File: src/rtl/fp_pkg.sv
// Shared binary32 types, constants and pack/unpack helpers for the FP execute slice.
package fp_pkg;

    localparam int unsigned EXP_W  = 8;
    localparam int unsigned MAN_W  = 23;
    localparam int unsigned BIAS   = 127;
    localparam int unsigned SIG_W  = MAN_W + 1;   // significand including hidden bit
    localparam int unsigned EXT_W  = SIG_W + 3;   // significand plus guard, round, sticky
    localparam int unsigned RND_W  = SIG_W + 1;   // significand plus rounding carry
    localparam int unsigned SEXP_W = 10;          // signed working exponent

    localparam logic [31:0] QNAN    = 32'h7FC0_0000;
    localparam logic [31:0] POS_INF = 32'h7F80_0000;

    typedef struct packed {
        logic             sign;
        logic [EXP_W-1:0] exp;
        logic [SIG_W-1:0] man;      // hidden bit included; zero for zero/subnormal
        logic             is_zero;
        logic             is_inf;
        logic             is_nan;
    } fp_t;

    // Split a binary32 word; subnormals collapse to signed zero.
    function automatic fp_t fp_unpack(input logic [31:0] x);
        fp_t f;
        f.sign    = x[31];
        f.exp     = x[30:23];
        f.is_zero = (x[30:23] == '0);
        f.is_inf  = (x[30:23] == '1) && (x[22:0] == '0);
        f.is_nan  = (x[30:23] == '1) && (x[22:0] != '0);
        f.man     = f.is_zero ? '0 : {1'b1, x[22:0]};
        return f;
    endfunction

    // Round a normalized 1.xxx|G|R|S mantissa to nearest-even and pack,
    // saturating to infinity on overflow and flushing to zero on underflow.
    function automatic logic [31:0] round_pack(input logic                     sign,
                                               input logic signed [SEXP_W-1:0] exp,
                                               input logic [EXT_W-1:0]         mant);
        logic                     round_up;
        logic [RND_W-1:0]         rounded;
        logic signed [SEXP_W:0]   exp_r;
        logic [MAN_W-1:0]         frac;
        logic [31:0]              res;
        round_up = mant[2] & (mant[1] | mant[0] | mant[3]);
        rounded  = {1'b0, mant[EXT_W-1:3]} + RND_W'(round_up);
        exp_r    = {exp[SEXP_W-1], exp} + {{SEXP_W{1'b0}}, rounded[SIG_W]};
        frac     = rounded[SIG_W] ? rounded[SIG_W-1:1] : rounded[MAN_W-1:0];
        if (exp_r >= 11'sd255) begin
            res = {sign, POS_INF[30:0]};
        end else if (exp_r < 11'sd1) begin
            res = {sign, 31'b0};
        end else begin
            res = {sign, exp_r[EXP_W-1:0], frac};
        end
        return res;
    endfunction

endpackage

File: src/rtl/fp_div_core.sv
// Two-stage pipelined binary32 divider: 13 quotient bits per stage plus final 14, then round.
module fp_div_core
    import fp_pkg::*;
(
    input  logic        clk,
    input  logic        rst,
    input  logic [31:0] a,
    input  logic [31:0] b,
    output logic [31:0] y
);

    localparam int unsigned Q1_W  = 13;
    localparam int unsigned Q2_W  = EXT_W - Q1_W;
    localparam int unsigned REM_W = SIG_W + 1;

    fp_t                      ua;
    fp_t                      ub;
    logic                     sign_d;
    logic                     special_d;
    logic [31:0]              special_y_d;
    logic signed [SEXP_W-1:0] exp_d;
    logic [REM_W-1:0]         rem1;
    logic [Q1_W-1:0]          q1_d;

    logic                     s1_special;
    logic [31:0]              s1_special_y;
    logic                     s1_sign;
    logic signed [SEXP_W-1:0] s1_exp;
    logic [Q1_W-1:0]          s1_q;
    logic [REM_W-1:0]         s1_rem;
    logic [SIG_W-1:0]         s1_div;

    logic [REM_W-1:0]         rem2;
    logic [Q2_W-1:0]          q2;
    logic [EXT_W-1:0]         quo;
    logic [EXT_W-1:0]         man2;
    logic signed [SEXP_W-1:0] exp2;
    logic [31:0]              y_d;

    // Stage 1: classify specials, exponent difference, leading quotient bits.
    always_comb begin
        ua          = fp_unpack(a);
        ub          = fp_unpack(b);
        sign_d      = ua.sign ^ ub.sign;
        special_d   = 1'b1;
        special_y_d = '0;
        if (ua.is_nan || ub.is_nan) begin
            special_y_d = QNAN;
        end else if ((ua.is_zero && ub.is_zero) || (ua.is_inf && ub.is_inf)) begin
            special_y_d = QNAN;
        end else if (ua.is_inf || ub.is_zero) begin
            special_y_d = {sign_d, POS_INF[30:0]};
        end else if (ub.is_inf || ua.is_zero) begin
            special_y_d = {sign_d, 31'b0};
        end else begin
            special_d = 1'b0;
        end
        exp_d = {2'b00, ua.exp} - {2'b00, ub.exp} + 10'(BIAS);
        rem1  = {1'b0, ua.man};
        q1_d  = '0;
        for (int i = Q1_W - 1; i >= 0; i--) begin
            if (rem1 >= {1'b0, ub.man}) begin
                q1_d[i] = 1'b1;
                rem1    = rem1 - {1'b0, ub.man};
            end
            rem1 = rem1 << 1;
        end
    end

    // Stage 1 register; reset parks it as a zero-valued special so nothing stale emerges.
    always_ff @(posedge clk) begin
        if (!rst) begin
            s1_special   <= 1'b1;
            s1_special_y <= '0;
            s1_sign      <= 1'b0;
            s1_exp       <= '0;
            s1_q         <= '0;
            s1_rem       <= '0;
            s1_div       <= '0;
        end else begin
            s1_special   <= special_d;
            s1_special_y <= special_y_d;
            s1_sign      <= sign_d;
            s1_exp       <= exp_d;
            s1_q         <= q1_d;
            s1_rem       <= rem1;
            s1_div       <= ub.man;
        end
    end

    // Stage 2: remaining quotient bits, normalize, sticky from remainder, round.
    always_comb begin
        rem2 = s1_rem;
        q2   = '0;
        for (int i = Q2_W - 1; i >= 0; i--) begin
            if (rem2 >= {1'b0, s1_div}) begin
                q2[i] = 1'b1;
                rem2  = rem2 - {1'b0, s1_div};
            end
            rem2 = rem2 << 1;
        end
        quo = {s1_q, q2};
        if (quo[EXT_W-1]) begin
            man2 = {quo[EXT_W-1:1], quo[0] | (rem2 != '0)};
            exp2 = s1_exp;
        end else begin
            man2 = {quo[EXT_W-2:0], rem2 != '0};
            exp2 = s1_exp - 10'd1;
        end
        y_d = s1_special ? s1_special_y : round_pack(s1_sign, exp2, man2);
    end

    // Stage 2 register drives the quotient output.
    always_ff @(posedge clk) begin
        if (!rst) begin
            y <= '0;
        end else begin
            y <= y_d;
        end
    end

endmodule

File: src/rtl/fp_add_div_abs.sv
// Binary32 execute slice: combinational |x1|, 1-cycle x1+x2, 2-cycle x1/x2.
module fp_add_div_abs
    import fp_pkg::*;
(
    input  logic        clk,
    input  logic        rst,
    input  logic [31:0] x1,
    input  logic [31:0] x2,
    output logic [31:0] fabs_y,
    output logic [31:0] fadd_y,
    output logic [31:0] fdiv_y
);

    fp_t                      ua;
    fp_t                      ub;
    logic                     hi_sign;
    logic [EXP_W-1:0]         hi_exp;
    logic [SIG_W-1:0]         hi_man;
    logic [EXP_W-1:0]         lo_exp;
    logic [SIG_W-1:0]         lo_man;
    logic [EXP_W-1:0]         exp_diff;
    logic [EXT_W-1:0]         hi_ext;
    logic [EXT_W-1:0]         lo_ext;
    logic [EXT_W-1:0]         lo_aligned;
    logic [EXT_W:0]           sum;
    logic [4:0]               lz;
    logic [EXT_W-1:0]         norm_man;
    logic signed [SEXP_W-1:0] norm_exp;
    logic [31:0]              add_res;

    assign fabs_y = {1'b0, x1[30:0]};

    // Adder datapath: swap by magnitude, align with sticky, add/sub, normalize, round.
    always_comb begin
        ua = fp_unpack(x1);
        ub = fp_unpack(x2);
        if ({ua.exp, ua.man} >= {ub.exp, ub.man}) begin
            hi_sign = ua.sign;
            hi_exp  = ua.exp;
            hi_man  = ua.man;
            lo_exp  = ub.exp;
            lo_man  = ub.man;
        end else begin
            hi_sign = ub.sign;
            hi_exp  = ub.exp;
            hi_man  = ub.man;
            lo_exp  = ua.exp;
            lo_man  = ua.man;
        end
        exp_diff = hi_exp - lo_exp;
        hi_ext   = {hi_man, 3'b000};
        lo_ext   = {lo_man, 3'b000};
        if (exp_diff >= 8'(EXT_W)) begin
            lo_aligned = EXT_W'(lo_ext != '0);
        end else begin
            lo_aligned    = lo_ext >> exp_diff;
            lo_aligned[0] = lo_aligned[0] | ((lo_aligned << exp_diff) != lo_ext);
        end
        if (ua.sign == ub.sign) begin
            sum = {1'b0, hi_ext} + {1'b0, lo_aligned};
        end else begin
            sum = {1'b0, hi_ext} - {1'b0, lo_aligned};
        end
        lz = '0;
        for (int i = 0; i < EXT_W; i++) begin
            if (sum[i]) begin
                lz = 5'(EXT_W - 1 - i);
            end
        end
        if (sum[EXT_W]) begin
            norm_man = {sum[EXT_W:2], sum[1] | sum[0]};
            norm_exp = {2'b00, hi_exp} + 10'd1;
        end else begin
            norm_man = sum[EXT_W-1:0] << lz;
            norm_exp = {2'b00, hi_exp} - {5'b00000, lz};
        end
        if (ua.is_nan || ub.is_nan) begin
            add_res = QNAN;
        end else if (ua.is_inf && ub.is_inf && (ua.sign != ub.sign)) begin
            add_res = QNAN;
        end else if (ua.is_inf) begin
            add_res = x1;
        end else if (ub.is_inf) begin
            add_res = x2;
        end else if (ua.is_zero && ub.is_zero) begin
            add_res = {ua.sign & ub.sign, 31'b0};
        end else if (ua.is_zero) begin
            add_res = x2;
        end else if (ub.is_zero) begin
            add_res = x1;
        end else if (sum == '0) begin
            add_res = '0;
        end else begin
            add_res = round_pack(hi_sign, norm_exp, norm_man);
        end
    end

    // Single adder pipeline register.
    always_ff @(posedge clk) begin
        if (!rst) begin
            fadd_y <= '0;
        end else begin
            fadd_y <= add_res;
        end
    end

    fp_div_core u_div (
        .clk (clk),
        .rst (rst),
        .a   (x1),
        .b   (x2),
        .y   (fdiv_y)
    );

endmodule

File: config.mk
export PLATFORM = asap7
export DESIGN_NAME = fp_add_div_abs
export DESIGN_NICKNAME = d
export VERILOG_FILES = /design/src/rtl/fp_pkg.sv /design/src/rtl/fp_div_core.sv /design/src/rtl/fp_add_div_abs.sv
export SDC_FILE = /design/constraint.sdc
export NUM_CORES = 2
export LEC_CHECK = 0
export BUFFER_PORTS_ARGS = -buffer_cell BUFx2_ASAP7_75t_R
export CORE_ASPECT_RATIO = 1.5
export CORE_MARGIN = 1
export CORE_UTILIZATION = 54
export CORNER = TC
export CTS_CLUSTER_SIZE = 40
export DETAILED_ROUTE_END_ITERATION = 10
export GPL_TIMING_DRIVEN = 1
export HOLD_SLACK_MARGIN = 6.0
export PLACE_DENSITY = 0.69
export RECOVER_POWER = 50
export SLEW_MARGIN = 10
export SYNTH_ARGS = -nofsm -noshare
export SYNTH_HDL_FRONTEND = slang
export SYNTH_SLANG_ARGS = --single-unit
export TNS_END_PERCENT = 30
File: constraint.sdc
# times in ps, capacitances in fF
create_clock -name clk -period 15240 [get_ports clk]
set_input_delay 4572 -clock clk [delete_from_list [all_inputs] [get_ports clk]]
set_output_delay 4572 -clock clk [all_outputs]
set_load 10 [all_outputs]
Word level (Yosys, flattened, before mapping)
Cells that the tools add are included.
Widths: inputs -> output; s select.
{"block": "classes", "n_mux": 114, "bitwise": 12, "n_eq_ne": 5, "addsub": 39, "n_lt_le_gt_ge": 33, "shift": 3, "n_reduce_logical": 24}
{"cell": "$mux 24", "count": 31}
{"cell": "$ge 25x24->1", "count": 26}
{"cell": "$sub 24x24->24", "count": 27}
{"cell": "$mux 32", "count": 9}
{"cell": "$mux 31", "count": 8}
{"cell": "$mux 5", "count": 27}
{"cell": "$mux 27", "count": 3}
{"cell": "$add 24x1->25", "count": 2}
{"cell": "$logic_not 23->1", "count": 2}
{"cell": "$mux 23", "count": 2}
{"cell": "$reduce_bool 23->1", "count": 2}
{"cell": "$ge 32x32->1", "count": 1}
{"cell": "$mux 1", "count": 29}
{"cell": "$add 27x27->28", "count": 1}
{"cell": "$logic_not 28->1", "count": 1}
{"cell": "$mux 28", "count": 1}
{"cell": "$sub 27x27->28", "count": 1}
{"cell": "$ne 27x27->1", "count": 1}
{"cell": "$shl 27x5->27", "count": 1}
{"cell": "$shl 27x8->27", "count": 1}
{"cell": "$shr 27x8->27", "count": 1}
{"cell": "$reduce_bool 25->1", "count": 1}
{"cell": "$ge 24x24->1", "count": 1}
{"cell": "$reduce_bool 24->1", "count": 1}
{"cell": "25 further kinds", "count": 50}
{"block": "totals", "out_inout_bits": 96, "word_cells": 244, "in_bits": 66, "register_bits": 170}

Depth between registers and ports, before layout
{"block": "depth", "word_depth": 57, "depth_mapped": 144, "mapped_depth_nobuf": 118}

Modules after synthesis
A second synthesis with hierarchy kept.
{"block": "unflattened", "hier_cells": 11057, "hier_area_um2": 1246.138}
{"module": "fp_div_core", "area_per_inst_um2": 994.298, "seq_area_each_um2": 31.493, "cells_per_inst": 8724, "instances": 1}
{"module": "fp_add_div_abs", "area_per_inst_um2": 251.840, "seq_area_each_um2": 9.331, "cells_per_inst": 2333, "instances": 1}

Worst setup path after synthesis
Ideal clock, no wire load.
{"block": "synth_path", "kind": "input-to-output", "startpoint": "input port x1[0]", "endpoint": "output port fabs_y[0]", "cell_stages": 1, "t_arrival_ps": 4605.3, "n_path_buf": 1, "setup_slack_ps": 6062.7, "required_time_ps": 10668.0, "path_cell_list": "BUFx2"}
{"element": "start: declaration", "line_no": "fp_add_div_abs.sv:7", "rtl": "input logic [31:0] x1,"}
{"element": "end: declaration", "line_no": "fp_add_div_abs.sv:9", "rtl": "output logic [31:0] fabs_y,"}
No word-level cell between the ends.

Worst setup path in the final report
{"block": "layout_path", "startpoint": "input port x2[26]", "endpoint": "register u_div.s1_rem[7]"}
{"block": "layout_between", "elab_chain_cells": 28, "elab_cells_between_ends": 41, "cone_classes": "add/sub: 13; order compare: 13; mux: 14; reduce/logical: 1"}
{"element": "start: declaration", "line_no": "fp_add_div_abs.sv:8", "rtl": "input logic [31:0] x2,"}
{"element": "$logic_not 8->1 *", "line_no": "fp_pkg.sv:29", "rtl": "f.is_zero = (x[30:23] == '0);"}
{"element": "$mux 24 *", "line_no": "fp_pkg.sv:32", "rtl": "f.man = f.is_zero ? '0 : {1'b1, x[22:0]};"}
{"element": "$sub 24x24->24 / $ge 24x24->1 (equally long branches)", "line_no": "fp_div_core.sv:64, fp_div_core.sv:62"}
{"element": "$mux 24", "line_no": "fp_div_core.sv:62", "rtl": "if (rem1 >= {1'b0, ub.man}) begin"}
{"element": "$sub 24x24->24 / $ge 25x24->1 (equally long branches)", "line_no": "fp_div_core.sv:64, fp_div_core.sv:62"}
{"element": "$mux 24", "line_no": "fp_div_core.sv:62"}
{"element": "$sub 24x24->24 / $ge 25x24->1 (equally long branches)", "line_no": "fp_div_core.sv:64, fp_div_core.sv:62"}
{"element": "$mux 24", "line_no": "fp_div_core.sv:62"}
{"element": "[12 not listed]"}
{"element": "$sub 24x24->24 / $ge 25x24->1 (equally long branches)", "line_no": "fp_div_core.sv:64, fp_div_core.sv:62"}
{"element": "$mux 24", "line_no": "fp_div_core.sv:62"}
{"element": "$sub 24x24->24 / $ge 25x24->1 (equally long branches)", "line_no": "fp_div_core.sv:64, fp_div_core.sv:62"}
{"element": "$mux 24", "line_no": "fp_div_core.sv:62"}
{"element": "$ge 25x24->1 / $sub 24x24->24 (equally long branches)", "line_no": "fp_div_core.sv:62, fp_div_core.sv:64"}
{"element": "$mux 24", "line_no": "fp_div_core.sv:62"}
{"element": "$sub 24x24->24 / $ge 25x24->1 (equally long branches)", "line_no": "fp_div_core.sv:64, fp_div_core.sv:62"}
{"element": "$mux 24 *", "line_no": "fp_div_core.sv:62"}
{"element": "end signal: assignment", "line_no": "fp_div_core.sv:86", "rtl": "s1_rem <= rem1;"}
{"element": "end: declaration", "line_no": "fp_div_core.sv:30", "rtl": "logic [REM_W-1:0] s1_rem;"}
Mark *: on every way between the ends. The rest lies on a longest branch, timed or not.
A chain may end at the register's enable or synchronous reset.

==> impl_metrics.json <==
{
  "postRouteWirelength_mm": 38.1,
  "final_antenna_net_count": 0,
  "synth_cell_types": 62,
  "synth_area_leaders": "XNOR2x2 (15%), AO21x1 (7.4%), AND2x2 (7.1%)",
  "mostFrequentLayoutCells": "XNOR2x2 (1126), AO21x1 (1021), AND2x2 (992)",
  "synth_nets": 10900,
  "area.growth.synth_to_final_pct": -1.66,
  "max-slew-margin-rel_pct": -18.4,
  "grt_pass1_wl_mm": 54.1,
  "grtUsageTotal_pct": 17.7,
  "cp_max_fo": 46,
  "grt_start_max_net_pins": 70,
  "crit_type": "in -> reg",
  "place_congestion": 0.674,
  "seq_area_sq_um": 41.1,
  "rows": 214,
  "die_area_sq_um": 2440,
  "drive_gt1_share_pct": 46.1,
  "wl_per_cell_microns": 3.49,
  "diodes": 0,
  "slowest_stage": "AO21x1",
  "worstSetupStartpointType": "primary input",
  "hp-class": "reg -> reg",
  "synthFlopType": "DFFHQNx1",
  "cts_resized": 0,
  "clock.fmax_ghz": 0.103,
  "clk_latency_ps": 98,
  "tightest_slew_ps": 379,
  "required_ps": 15314,
  "crit_top_cell": "XNOR2x2",
  "syn_avg_cell_area_sq_um": 0.112,
  "first_global_vias": 92300,
  "slowest_delay_ps": 148,
  "clk_pin_slew_worst_paths_ps": 15,
  "clock_skew_ps": 32.0,
  "io_pins": 162,
  "async_reset_ff_share_pct": 0,
  "cts_inserted_buffers": 17,
  "overflow": 0,
  "rsz0062_at_grt": "no",
  "synth_top_area_share_pct": 14.9,
  "multi_input_area_sq_um": 1080,
  "synth_top_area_cell": "XNOR2x2",
  "fillers": 12100,
  "nNetsFinal": 10500,
  "drt_iter0_markers": 2438,
  "layout_commonest_cell": "XNOR2x2",
  "cts-hold-fix-buffers": 0,
  "dieHeight_microns": 60.1,
  "port_buffers": 160,
  "vias": 105000,
  "firstDrtPassIters": 5,
  "cts_sinks": 140,
  "place_hpwl_mm": 30.3,
  "worst_path_dominant_cell_family": "simple AND/OR/NAND/NOR gates",
  "syn-cell-area_sq_um": 1210,
  "start_util_pct": 54.3,
  "worstPathArrival_ps": 9817,
  "die_w_microns": 40.7,
  "period_needed_ps": 9743,
  "setup_viol": 0,
  "vias_per_cell": 9.61,
  "critical_path_buf_inv_count": 10,
  "ys_seq_elements": 140,
  "critical_path.endpoint_type": "register",
  "min_period_over_period_pct": 63.9,
  "slew_viol_final": 97,
  "netlist_instances": 10800,
  "cts-root-buf": "BUFx16f",
  "final.setup.tns_ps": 0,
  "cts_tree": "built",
  "coreArea_sq_um": 2230,
  "postCtsSetupBuffers": 0,
  "ys_warn_count": 1,
  "maxCapViolations": 0,
  "drc_errors": 0,
  "synth-seq-area-share_pct": 3.36,
  "violations": "max-slew violations",
  "status": "complete, but fails checks",
  "cts_max_level": 4,
  "cts.path.max_buffers": 2,
  "final_hold_viol_count": 0
}
==> cell usage after synthesis, types with 114 or more instances <==
master	count
XNOR2x2	1126
AO21x1	1022
AND2x2	991
NAND2x1	753
OA21x2	674
AND3x1	551
INVx1	511
OR3x1	439
MAJx2	438
NOR2x1	351
BUFx2	333
OR2x2	332
OA211x2	304
AOI21x1	284
OAI21x1	272
BUFx3	239
AND4x1	213
XOR2x2	183
OR4x1	174
DFFHQNx1	140
AO221x1	136
BUFx4f	133
NAND3x1	127
AO32x1	114
==> per-stage QoR <==
step	setup WS (ps)	cell area (sq um)	util (%)	std cells	hold slack, ps
floorplan	6063	1210	-	10800	68.6
global placement	5797	1180	53.0	10900	70.8
detailed placement	5726	1180	53.0	10900	71.0
CTS	5806	1190	53.4	10900	69.4
global route	5422	1190	53.4	10900	71.2
finish	5497	1190	53.4	10900	65.4
==> cell families after synthesis <==
kind of cell	after synthesis	share of synthesized area, %
fa+ha+maj	448	4.91
xor+xnor	1321	17.5
compound gates	3480	34.4
flops	140	3.36
buf+inv	1292	7.59
simple gates	4167	32.2
other cells	1	0.00361
==> worst min-delay path, cell delays in order (launching register included) <==
cell	delay, ps
DFFHQNx1	48
INVx1	8
OA211x2	30
==> registers in the layout (all words and copies together) (netlist names) <==
name	cells
fadd_y	32
u_div.y	32
u_div.s1_div	24
u_div.s1_rem	24
u_div.s1_q	13
u_div.s1_exp	10
u_div.s1_special_y	3
u_div.s1_sign	1
u_div.s1_special	1
==> area by class of cell <==
| class | instances | share of cell area [%] |
|---|---|---|
| tap | 536 | 1.31 |
| sequential | 140 | 3.45 |
| tie | 1 | 0.00367 |
| inverter | 519 | 1.92 |
| clock buffer | 21 | 0.656 |
| multi-input combinational | 9416 | 90.5 |
| clock inverter | 11 | 0.153 |
| timing repair buffer | 292 | 1.97 |
==> final timing paths <==
| check | cells past startpoint | from | slack [ps] | to |
|---|---|---|---|---|
| worst max-delay path | 116 | x2[26] | 5497 | u_div.s1_rem[7] |
| worst min register to register | 2 | u_div.s1_special_y[31] | 65 | u_div.y[31] |
| worst min-delay path | 2 | u_div.s1_special_y[31] | 65 | u_div.y[31] |
| worst max register to register | 121 | u_div.s1_div[2] | 9008 | u_div.y[19] |
==> routing by layer <==
metal	vias up	share of wire (%)	wire length, microns	global-route usage (%)
M6	18	0.22	84	0.131
M1	38200	-	-	-
M3	7568	54	20500	41.2
M2	57900	28	10500	31.6
M4	1283	12	4530	5.04
M5	70	6.4	2450	7.31
M7	-	0.14	53	0.213
Power is not shown: default switching activity piles up to over one toggle a cycle in this logic, so the estimate is an artifact.
